<file path="src/rtl/pulse_meter.sv">
// Pulse train meter: synchronizes sig_in, measures high time and rise-to-rise
// period in clk cycles, and strobes meas_valid once per completed period.
module pulse_meter #(
    parameter int unsigned CNT_W          = 32,
    parameter int unsigned TIMEOUT_CYCLES = 65535,
    parameter int unsigned SYNC_STAGES    = 2
) (
    input  logic             clk,
    input  logic             reset,
    input  logic             sig_in,
    input  logic             meas_en,
    output logic [CNT_W-1:0] tph_meas,
    output logic [CNT_W-1:0] t_meas,
    output logic             meas_valid,
    output logic             timeout,
    output logic [15:0]      meas_count
);

    localparam logic [CNT_W-1:0] TIMEOUT_VAL = CNT_W'(TIMEOUT_CYCLES);
    localparam logic [CNT_W-1:0] ONE         = CNT_W'(1);

    typedef enum logic [1:0] {IDLE, WAIT_RISE, HIGH, LOW} state_t;

    state_t                   state, state_nxt;
    logic [SYNC_STAGES-1:0]   sync_q;
    logic                     s_sync, s_prev, rise, fall, at_limit;
    logic [CNT_W-1:0]         cnt, cnt_nxt, hi_cnt, hi_nxt, tph_nxt, t_nxt;
    logic                     valid_nxt, to_nxt;
    logic [15:0]              count_nxt;

    assign s_sync   = sync_q[SYNC_STAGES-1];
    assign rise     = s_sync & ~s_prev;
    assign fall     = ~s_sync & s_prev;
    assign at_limit = (cnt == TIMEOUT_VAL);

    always_ff @(posedge clk or posedge reset) begin
        if (reset) begin
            sync_q     <= '0;
            s_prev     <= 1'b0;
            state      <= IDLE;
            cnt        <= '0;
            hi_cnt     <= '0;
            tph_meas   <= '0;
            t_meas     <= '0;
            meas_valid <= 1'b0;
            timeout    <= 1'b0;
            meas_count <= '0;
        end else begin
            sync_q     <= {sync_q[SYNC_STAGES-2:0], sig_in};
            s_prev     <= s_sync;
            state      <= state_nxt;
            cnt        <= cnt_nxt;
            hi_cnt     <= hi_nxt;
            tph_meas   <= tph_nxt;
            t_meas     <= t_nxt;
            meas_valid <= valid_nxt;
            timeout    <= to_nxt;
            meas_count <= count_nxt;
        end
    end

    always_comb begin
        state_nxt = state;
        cnt_nxt   = cnt;
        hi_nxt    = hi_cnt;
        tph_nxt   = tph_meas;
        t_nxt     = t_meas;
        valid_nxt = 1'b0;
        to_nxt    = timeout;
        count_nxt = meas_count;

        if (!meas_en) begin
            state_nxt = IDLE;
            cnt_nxt   = '0;
            to_nxt    = 1'b0;
        end else begin
            unique case (state)
                IDLE: state_nxt = WAIT_RISE;
                WAIT_RISE: begin
                    if (rise) begin
                        state_nxt = HIGH;
                        cnt_nxt   = ONE;
                    end
                end
                HIGH: begin
                    // an edge takes priority over a timeout in the same cycle
                    if (fall) begin
                        hi_nxt    = cnt;
                        cnt_nxt   = cnt + ONE;
                        state_nxt = LOW;
                    end else if (at_limit) begin
                        to_nxt    = 1'b1;
                        cnt_nxt   = '0;
                        state_nxt = WAIT_RISE;
                    end else begin
                        cnt_nxt = cnt + ONE;
                    end
                end
                LOW: begin
                    if (rise) begin
                        tph_nxt   = hi_cnt;
                        t_nxt     = cnt;
                        valid_nxt = 1'b1;
                        count_nxt = meas_count + 16'd1;
                        to_nxt    = 1'b0;
                        cnt_nxt   = ONE;
                        state_nxt = HIGH;
                    end else if (at_limit) begin
                        to_nxt    = 1'b1;
                        cnt_nxt   = '0;
                        state_nxt = WAIT_RISE;
                    end else begin
                        cnt_nxt = cnt + ONE;
                    end
                end
                default: state_nxt = IDLE;
            endcase
        end
    end

endmodule

</file>
<file path="config.mk">
export PLATFORM = ihp-sg13g2
export DESIGN_NAME = pulse_meter
export DESIGN_NICKNAME = d
export VERILOG_FILES = /design/src/rtl/pulse_meter.sv
export SDC_FILE = /design/constraint.sdc
export NUM_CORES = 1
export LEC_CHECK = 0
export BUFFER_PORTS_ARGS = -buffer_cell sg13g2_buf_4
export CAP_MARGIN = 25
export CORE_MARGIN = 20
export CORE_UTILIZATION = 45
export CTS_BUF_LIST = sg13g2_buf_8
export CTS_CLUSTER_DIAMETER = 60
export DETAILED_ROUTE_END_ITERATION = 16
export GPL_ROUTABILITY_DRIVEN = 0
export PLACE_DENSITY = 0.8
export REMOVE_ABC_BUFFERS = 1
export SETUP_SLACK_MARGIN = 0.15
export SYNTH_ARGS = -nofsm -noshare
export SYNTH_HDL_FRONTEND = slang
export SYNTH_SLANG_ARGS = --single-unit
</file>
<file path="constraint.sdc">
create_clock -name clk -period 3.2 [get_ports clk]
set_input_delay 0.64 -clock clk [delete_from_list [all_inputs] [get_ports clk]]
set_output_delay 0.64 -clock clk [all_outputs]
set_load 0.1 [all_outputs]
</file>
==> results_dict.tcl, run 1 <==
set metrics [dict create \
    outcome "finished with violations" \
    violations "fanout limit" \
    cellPowerDensity_nw_per_um2 314 \
    crit_type "in2reg" \
    period_needed_ps 1800 \
    finalCritPeriodShare_pct 56.3 \
    grt_overflow 0 \
    postCtsSetupBuffers 0 \
    peakVddDrop_mv 2.97 \
    yosys.area.top_type "dfrbpq_1" \
    clock_skew_ps 5.20 \
    wl_per_cell_um 29.8 \
    yosysWarnings 1 \
    port_buffers 85 \
    cts_sinks 151 \
    grt_max_degree 17 \
    hold_ws_ps 193 \
    worstReg2RegEnd "t_meas[31]" \
    clkLatencyLatePin_ps 300 \
    cpPeakStageDelay_ps 250 \
    cts_tree "built" \
    htreeDepth 5 \
    path_buf_inv 5 \
    hold_buffers 0 \
    dieArea_um2 39700 \
    dr.first_iter.drc_count 136 \
    cp-start-kind "input port" \
    cts-root-buf "buf_8" \
    synth.distinct_cells 33 \
    place_area_um2 12600 \
    slew_violations 0 \
    r2r-start "state[0]" \
    grt_pass1_wl_mm 29.1 \
    antenna_found_initial 0 \
    path_max_fanout 8 \
    via_count 3805 \
    ff2ff_path_depth 7 \
    pin_count 86 \
    rsz0062_at_grt "no" \
    synth_area_leaders "dfrbpq_1, mux2_1, xnor2_1" \
    nets 616 \
    synthesis.area_um2 11400 \
    antenna_cells 0 \
    place_ws_ps 1070 \
    leakagePower_nw 784 \
    synth_top_area_share_pct 64.8 \
    syn-mean-instance-area_um2 24.5 \
    clkTransAtPathRegs_ps 20 \
    layout_setup_ws_ps 1400 \
    drt_wl_total_mm 18.4 \
    cap_violations 0 \
    crit_family "buffers and inverters" \
    setup_viol 0 \
    tightestPinTransition_ps 253 \
    hold_path.class "reg2reg" \
    yosysMostFrequentCell "dfrbpq_1" \
    crit_end "t_meas[31]" \
    viasPerCell 6.15 \
    end_kind "flip-flop" \
    hpwl_mm 13.7 \
    row_count 41 \
    slew_headroom_pct 89.9 \
    synthCells 465 \
    tap_cells 0 \
    reg2reg_slack_ps 1540 \
    syn2layout_area_growth_pct 21.3 \
    first_global_vias 4132 \
    core_area_um2 24600 \
    netlist_top_cells_count "dfrbpq_1, mux2_1, nor2_1, xnor2_1, xor2_1" \
    critPathMostFrequentCell "buf_1" \
    cts_buffers 49 \
    final_cell_area_um2 13800 \
    crit_chain "buf_4 -> nand2_1 -> or2_1 -> buf_1 -> buf_1 -> buf_1 -> buf_1 -> mux2_1" \
    cp.depth 8 \
    yosys_most_used_dff "dfrbpq_1" \
    drv_fanout 1 \
    setup_tns_ps 0 \
    cp-startpoint "meas_en" \
    cp.required_ps 3380 \
    die_height_um 199 \
    drt_first_pass_iters 4 \
    slowest_stage "buf_1" \
    track_usage_pct 6.45 \
    crit_arrival_ps 1980 \
    synth-seq-cells 151 \
    ant_nets 0 \
    finalHoldViolCount 0 \
    drive_gt1_share_pct 23.4 \
    initial_core_util_pct 46.3 \
    route.detailed.drc 0 \
    final_core_util_pct 56.2 \
    chipWidth_um 199 \
    cts_buffer_depth 3 \
    post_cts_resized 0 \
    ys_seq_area_share_pct 64.8 \
    fmax_ghz 0.555 \
]
-- power by group --
part | switching (W) | internal [W]
Sequential | 0.00000728 | 0.00257
Clock | 0.000570 | 0.00113
Combinational | 0.0000561 | 0.0000206
Total | 0.000634 | 0.00371
-- how the worst min path moves through the flow --
stage / end / startpoint / slack (ps) / cells after the start
floorplan: sync_q[1] / sync_q[0] / 180 / 0
detailed placement: sync_q[1] / sync_q[0] / 180 / 0
CTS: sync_q[1] / sync_q[0] / 190 / 0
finish: sync_q[1] / sync_q[0] / 190 / 0
global placement: sync_q[1] / sync_q[0] / 190 / 0
global route: sync_q[1] / sync_q[0] / 200 / 0
-- state kept, by name, summed over array words and instances (netlist names) --
| name | flops |
|---|---|
| sync_q | 2 |
| t_meas | 32 |
| timeout | 1 |
| hi_cnt | 32 |
| meas_valid | 1 |
| s_prev | 1 |
| meas_count | 16 |
| tph_meas | 32 |
| state | 2 |
| cnt | 32 |
-- cell type report --
cell class | count | area, µm²
Inverter | 8 | 43.5
Multi-Input combinational cell | 271 | 3620
Fill cell | 1218 | 10800
Clock buffer | 49 | 1160
Sequential cell | 151 | 7400
Timing Repair Buffer | 131 | 1580
Clock inverter | 9 | 49.0
-- cell usage in the layout, fill, tap and decap left out --
cell type  synthesis  layout
a21oi_1            5       5
a21oi_2            1       1
and2_1             8       8
and3_1             5       5
and4_1             4       4
buf_1             16      44
buf_2             13       1
buf_4              3      86
buf_8              3      49
dfrbpq_1         151     151
inv_1              8      17
mux2_1            94      94
mux2_2             2       2
nand2_1           13      13
nand2_2            1       1
nand2b_1           2       2
nand3_1           16      16
nand3b_1           2       2
nand4_1           13      13
nor2_1            35      35
nor2b_1            1       1
nor3_1             6       6
nor3_2             2       2
nor4_1             4       4
nor4_2             1       1
o21ai_1            5       5
or2_1              2       2
or2_2              1       1
or3_1              1       1
or3_2              1       1
or4_1              1       1
xnor2_1           23      23
xor2_1            22      22
-- per-stage QoR --
stage	total power, W	std cells
CTS	0.00437	619
global route	0.00446	619
detailed placement	0.00267	561
floorplan	0.00266	430
global placement	0.00267	561
finish	0.00435	619
-- cell families (layout without fill, tap and decap cells) --
family	Yosys count	after routing	share of synthesized area [%]
AOI/OAI and AO/OA	11	11	0.922
xor gates and xnor gates	45	45	5.73
buffers and inverters	43	197	3.44
DFF	151	151	64.8
muxes	96	96	15.3
and+or+nand+nor	119	119	9.78
-- metal layers --
layer / track usage (%) / routed length (µm) / up-vias / part of all wire [%]
Metal1: - / - / 2023 / -
Metal2: 17.0 / 10600 / 1762 / 57
Metal3: 9.63 / 7770 / 20 / 42
Metal4: 0 / 70 / 0 / 0.38
Metal5: 0 / 0 / - / 0
No activity file was read; power rests on OpenSTA's default activity.
==> run 2, diff against run 1 <==
- PLACE_DENSITY: 0.8 -> 0.78
- clock period: 3.2 -> 1.7 ns (I/O delays scaled with it)
==> results_dict.tcl, run 2 (synthesis gave the netlist of run 1 again) <==
set metrics [dict create \
    track_usage_pct 6.69 \
    tightestPinTransition_ps 359 \
    core_area_um2 24600 \
    grt_pass1_wl_mm 30.3 \
    clkTransAtPathRegs_ps 30 \
    antenna_cells 0 \
    cts-root-buf "buf_8" \
    path_max_fanout 8 \
    layout_common_cells "dfrbpq_1, mux2_1, buf_4" \
    cap_violations 0 \
    route.detailed.drc 0 \
    chipWidth_um 199 \
    end_kind "flip-flop" \
    clkLatencyLatePin_ps 300 \
    min_from "sig_in" \
    htreeDepth 5 \
    drive_gt1_share_pct 24.3 \
    dieArea_um2 39700 \
    setup_tns_ps 0 \
    viasPerCell 6.16 \
    wl_per_cell_um 30.4 \
    clock_skew_ps 6.27 \
    dr.first_iter.drc_count 156 \
    nets 634 \
    cts_buffers 49 \
    n_fill_cell 1174 \
    via_count 3927 \
    peakVddDrop_mv 6.68 \
    dp.cells 576 \
    rsz0062_at_grt "no" \
    pin_count 86 \
    finalCritPeriodShare_pct 83.9 \
    antenna_found_initial 0 \
    slew_violations 0 \
    ant_nets 0 \
    final_common_cell "dfrbpq_1" \
    fmax_ghz 0.701 \
    cellPowerDensity_nw_per_um2 585 \
    finalHoldViolCount 0 \
    slew_headroom_pct 85.7 \
    hold_path.class "in2reg" \
    crit_arrival_ps 1610 \
    final_core_util_pct 56.9 \
    first_global_vias 4321 \
    drv_fanout 1 \
    hpwl_mm 14.5 \
    row_count 41 \
    outcome "finished with violations" \
    grt_overflow 0 \
    syn2layout_area_growth_pct 22.9 \
    layout.cells.non_filler 637 \
    period_needed_ps 1430 \
    grt_max_degree 17 \
    drt_first_pass_iters 4 \
    drt_wl_total_mm 19.4 \
    port_buffers 85 \
    initial_core_util_pct 46.3 \
    cp.required_ps 1880 \
    cp-start-kind "flip-flop" \
    cts_buffer_depth 3 \
    violations "fanout limit" \
    tap_cells 0 \
    cts_tree "built" \
    r2r-start "state[0]" \
    leakagePower_nw 783 \
    cts_sinks 151 \
    cp-startpoint "state[0]" \
    crit_type "reg2reg" \
    setup_viol 0 \
    die_height_um 199 \
]
==> run 2: stage by stage <==
step | instance area (µm²) | total power, W | setup WS, ps | hold slack, ps
floorplan | 11100 | 0.00500 | -1420 | 184
global placement | 12800 | 0.00503 | 203 | 187
detailed placement | 12800 | 0.00504 | 168 | 187
CTS | 14000 | 0.00824 | 192 | 115
global route | 14000 | 0.00843 | 164 | 95.9
finish | 14000 | 0.00820 | 274 | 131
==> run 2: worst paths after layout <==
| kind | endpoint | slack, ps | cells past startpoint |
|---|---|---|---|
| min | sync_q[0] | 130 | 1 |
| max reg2reg | tph_meas[4] | 270 | 5 |
| min reg2reg | sync_q[1] | 190 | 0 |
| max | tph_meas[4] | 270 | 5 |
| max in group asynchronous | hi_cnt[9] | 840 | 4 |
| min in group asynchronous | hi_cnt[25] | 490 | 3 |
==> run 2: power breakdown <==
group | internal (W) | switching, W
Sequential | 0.00483 | 0.0000148
Clock | 0.00212 | 0.00108
Combinational | 0.0000454 | 0.000110
Total | 0.00700 | 0.00120
==> run 2: layout make-up <==
class | count | area, µm² | area share, %
multi-input cells | 271 | 3620 | 25.8
flip-flops and latches | 151 | 7400 | 52.8
repair buffers | 149 | 1750 | 12.5
clock inverters | 9 | 49.0 | 0.349
clock buffers | 49 | 1160 | 8.24
inverters | 8 | 43.5 | 0.311
==> run 2: routing by layer <==
| metal | wire length [µm] | up-vias | share of wire, % | track usage [%] |
|---|---|---|---|---|
| Metal1 | - | 2064 | - | - |
| Metal2 | 11000 | 1809 | 57 | 17.4 |
| Metal3 | 8170 | 52 | 42 | 10.2 |
| Metal4 | 250 | 2 | 1.3 | 0 |
| Metal5 | 7 | - | 0.036 | 0 |
==> run 2: critical path, cell delays in order, from the launching register on <==
cell      delay [ps]
dfrbpq_1         210
nand3b_1         220
or2_1            250
inv_1            200
buf_1            220
mux2_1           200
==> run 2: repair_timing <==
| action | CTS | global route |
|---|---|---|
| hold endpoints to repair | 0 | 0 |
| setup endpoints to repair | 0 | 13 |
| setup buffers | 0 | 3 |
| resized for setup | 0 | 1 |
| hold buffers | 0 | 0 |
==> run 3, diff against run 2 <==
- PLACE_DENSITY: 0.78 -> 0.8
- clock period: 1.7 -> 1.25 ns (I/O delays scaled with it)
==> results_dict.tcl, run 3 (synthesis gave the netlist of run 1 again) <==
set metrics [dict create \
    drive_gt1_share_pct 32.3 \
    cp-startpoint "cnt[12]" \
    ff2ff_path_depth 12 \
    regArea_um2 7420 \
    first_global_vias 4382 \
    viasPerCell 5.91 \
    final_cell_area_um2 14900 \
    cts_tree "built" \
    cellPowerDensity_nw_per_um2 752 \
    rsz0062_at_grt "yes" \
    row_count 41 \
    syn2layout_area_growth_pct 30.7 \
    end_kind "flip-flop" \
    outcome "finished with violations" \
    worstReg2RegEnd "cnt[15]" \
    min_from "sig_in" \
    cts_buffers 49 \
    hpwl_mm 14.1 \
    cts_buffer_depth 3 \
    antenna_cells 0 \
    nets 690 \
    reg2reg_slack_ps -30 \
    period_needed_ps 1280 \
    clkTransAtPathRegs_ps 30 \
    route.detailed.drc 0 \
    grt_max_degree 17 \
    hold_path.class "in2reg" \
    layout_common_cells "dfrbpq_1, buf_4, mux2_1" \
    crit_end "cnt[15]" \
    chipWidth_um 199 \
    drt_first_pass_iters 4 \
    dr.first_iter.drc_count 138 \
    slew_headroom_pct 91.3 \
    die_height_um 199 \
    track_usage_pct 6.58 \
    final_common_cell "dfrbpq_1" \
    ant_nets 0 \
    crit_arrival_ps 1460 \
    n_fill_cell 1130 \
    multiInputGateArea_um2 3740 \
    place_area_um2 13100 \
    core_area_um2 24600 \
    cap_violations 0 \
    antenna_found_initial 0 \
    path_max_fanout 2 \
    layout.cells.non_filler 693 \
    tightestPinTransition_ps 219 \
    drt_wl_total_mm 19.8 \
    cts_sinks 151 \
    grt_overflow 0 \
    via_count 4098 \
    peakVddDrop_mv 11.9 \
    clkLatencyLatePin_ps 300 \
    cp-start-kind "flip-flop" \
    hold_buffers 0 \
    leakagePower_nw 746 \
    finalHoldViolCount 0 \
    violations "fanout limit, setup timing" \
    slew_violations 0 \
    r2r-start "cnt[12]" \
    pin_count 86 \
    dieArea_um2 39700 \
    cp.required_ps 1430 \
    crit_type "reg2reg" \
    wl_per_cell_um 28.6 \
    port_buffers 85 \
    fmax_ghz 0.784 \
    place_ws_ps -4.58 \
    clock_skew_ps 7.33 \
    cts-root-buf "buf_8" \
    setup_viol 1 \
    htreeDepth 5 \
    grt_pass1_wl_mm 30.0 \
    layout_setup_ws_ps -25.6 \
    dp.cells 604 \
    initial_core_util_pct 46.3 \
    tap_cells 0 \
    finalCritPeriodShare_pct 102 \
    drv_fanout 1 \
]
## run 3: changes by cell type in the layout (fill, tap and decap cells not counted), moves of 6 or more
cell and change:
nor3_2 +6, dfrbpq_2 +12, dfrbpq_1 -12, nor3_1 -6, buf_8 +11, nand2_2 +6, nand2_1 -6, buf_2 +8
buf_4 +9, buf_1 +26
## run 3: routing by layer
metal | up-vias | part of all wire [%] | routed length, µm | global-route usage (%)
Metal1 | 2163 | - | - | -
Metal2 | 1886 | 57 | 11200 | 16.6
Metal3 | 49 | 42 | 8370 | 10.4
Metal4 | 0 | 1.2 | 229 | 0.0564
Metal5 | - | 0 | 0 | 0
## run 3: what timing repair did
action                                  4_1_cts  5_1_grt
pin swaps                                    19       29
resized for setup                            22       52
endpoints found under the setup margin       67       91
setup buffers                                 4       27
## run 3: area by class of cell
cell class | count | area share [%]
flip-flops and latches | 151 | 49.8
multi-input cells | 271 | 25.1
repair buffers | 205 | 16.7
clock buffers | 49 | 7.75
inverters | 8 | 0.341
clock inverters | 9 | 0.329
## run 3: critical path, cell delays in order, from the launching register on
cell and delay [ps]:
dfrbpq_1 180, nand3_1 150, buf_1 100, buf_1 70, buf_1 70, buf_1 60
buf_1 70, buf_1 80, buf_1 70, buf_1 70, nor3_2 80, xnor2_1 100
nor2_1 40
## run 3: worst min-delay path by stage
stage	end	slack [ps]	depth (start not counted)
2_1_floorplan	sync_q[1]	180	0
3_3_place_gp	sync_q[1]	190	0
5_1_grt	sync_q[0]	7	1
6_report	sync_q[0]	40	1
4_1_cts	sync_q[0]	20	1
3_5_place_dp	sync_q[1]	190	0
## run 3: where the power goes
group | internal [W] | switching, W | total, W
registers | 0.00657 | 0.0000105 | 0.00659
clock network | 0.00289 | 0.00150 | 0.00439
logic | 0.0000767 | 0.000161 | 0.000237
## run 3: metrics by stage
step	hold slack, ps	setup TNS (ps)	util, %	power, W
floorplan	184	-309820	-	0.00681
global placement	190	0	53.3	0.00686
detailed placement	191	-8.95	53.3	0.00686
CTS	19.8	0	58.6	0.0112
global route	7.34	-275	60.6	0.0115
finish	35.7	-25.6	60.6	0.0112
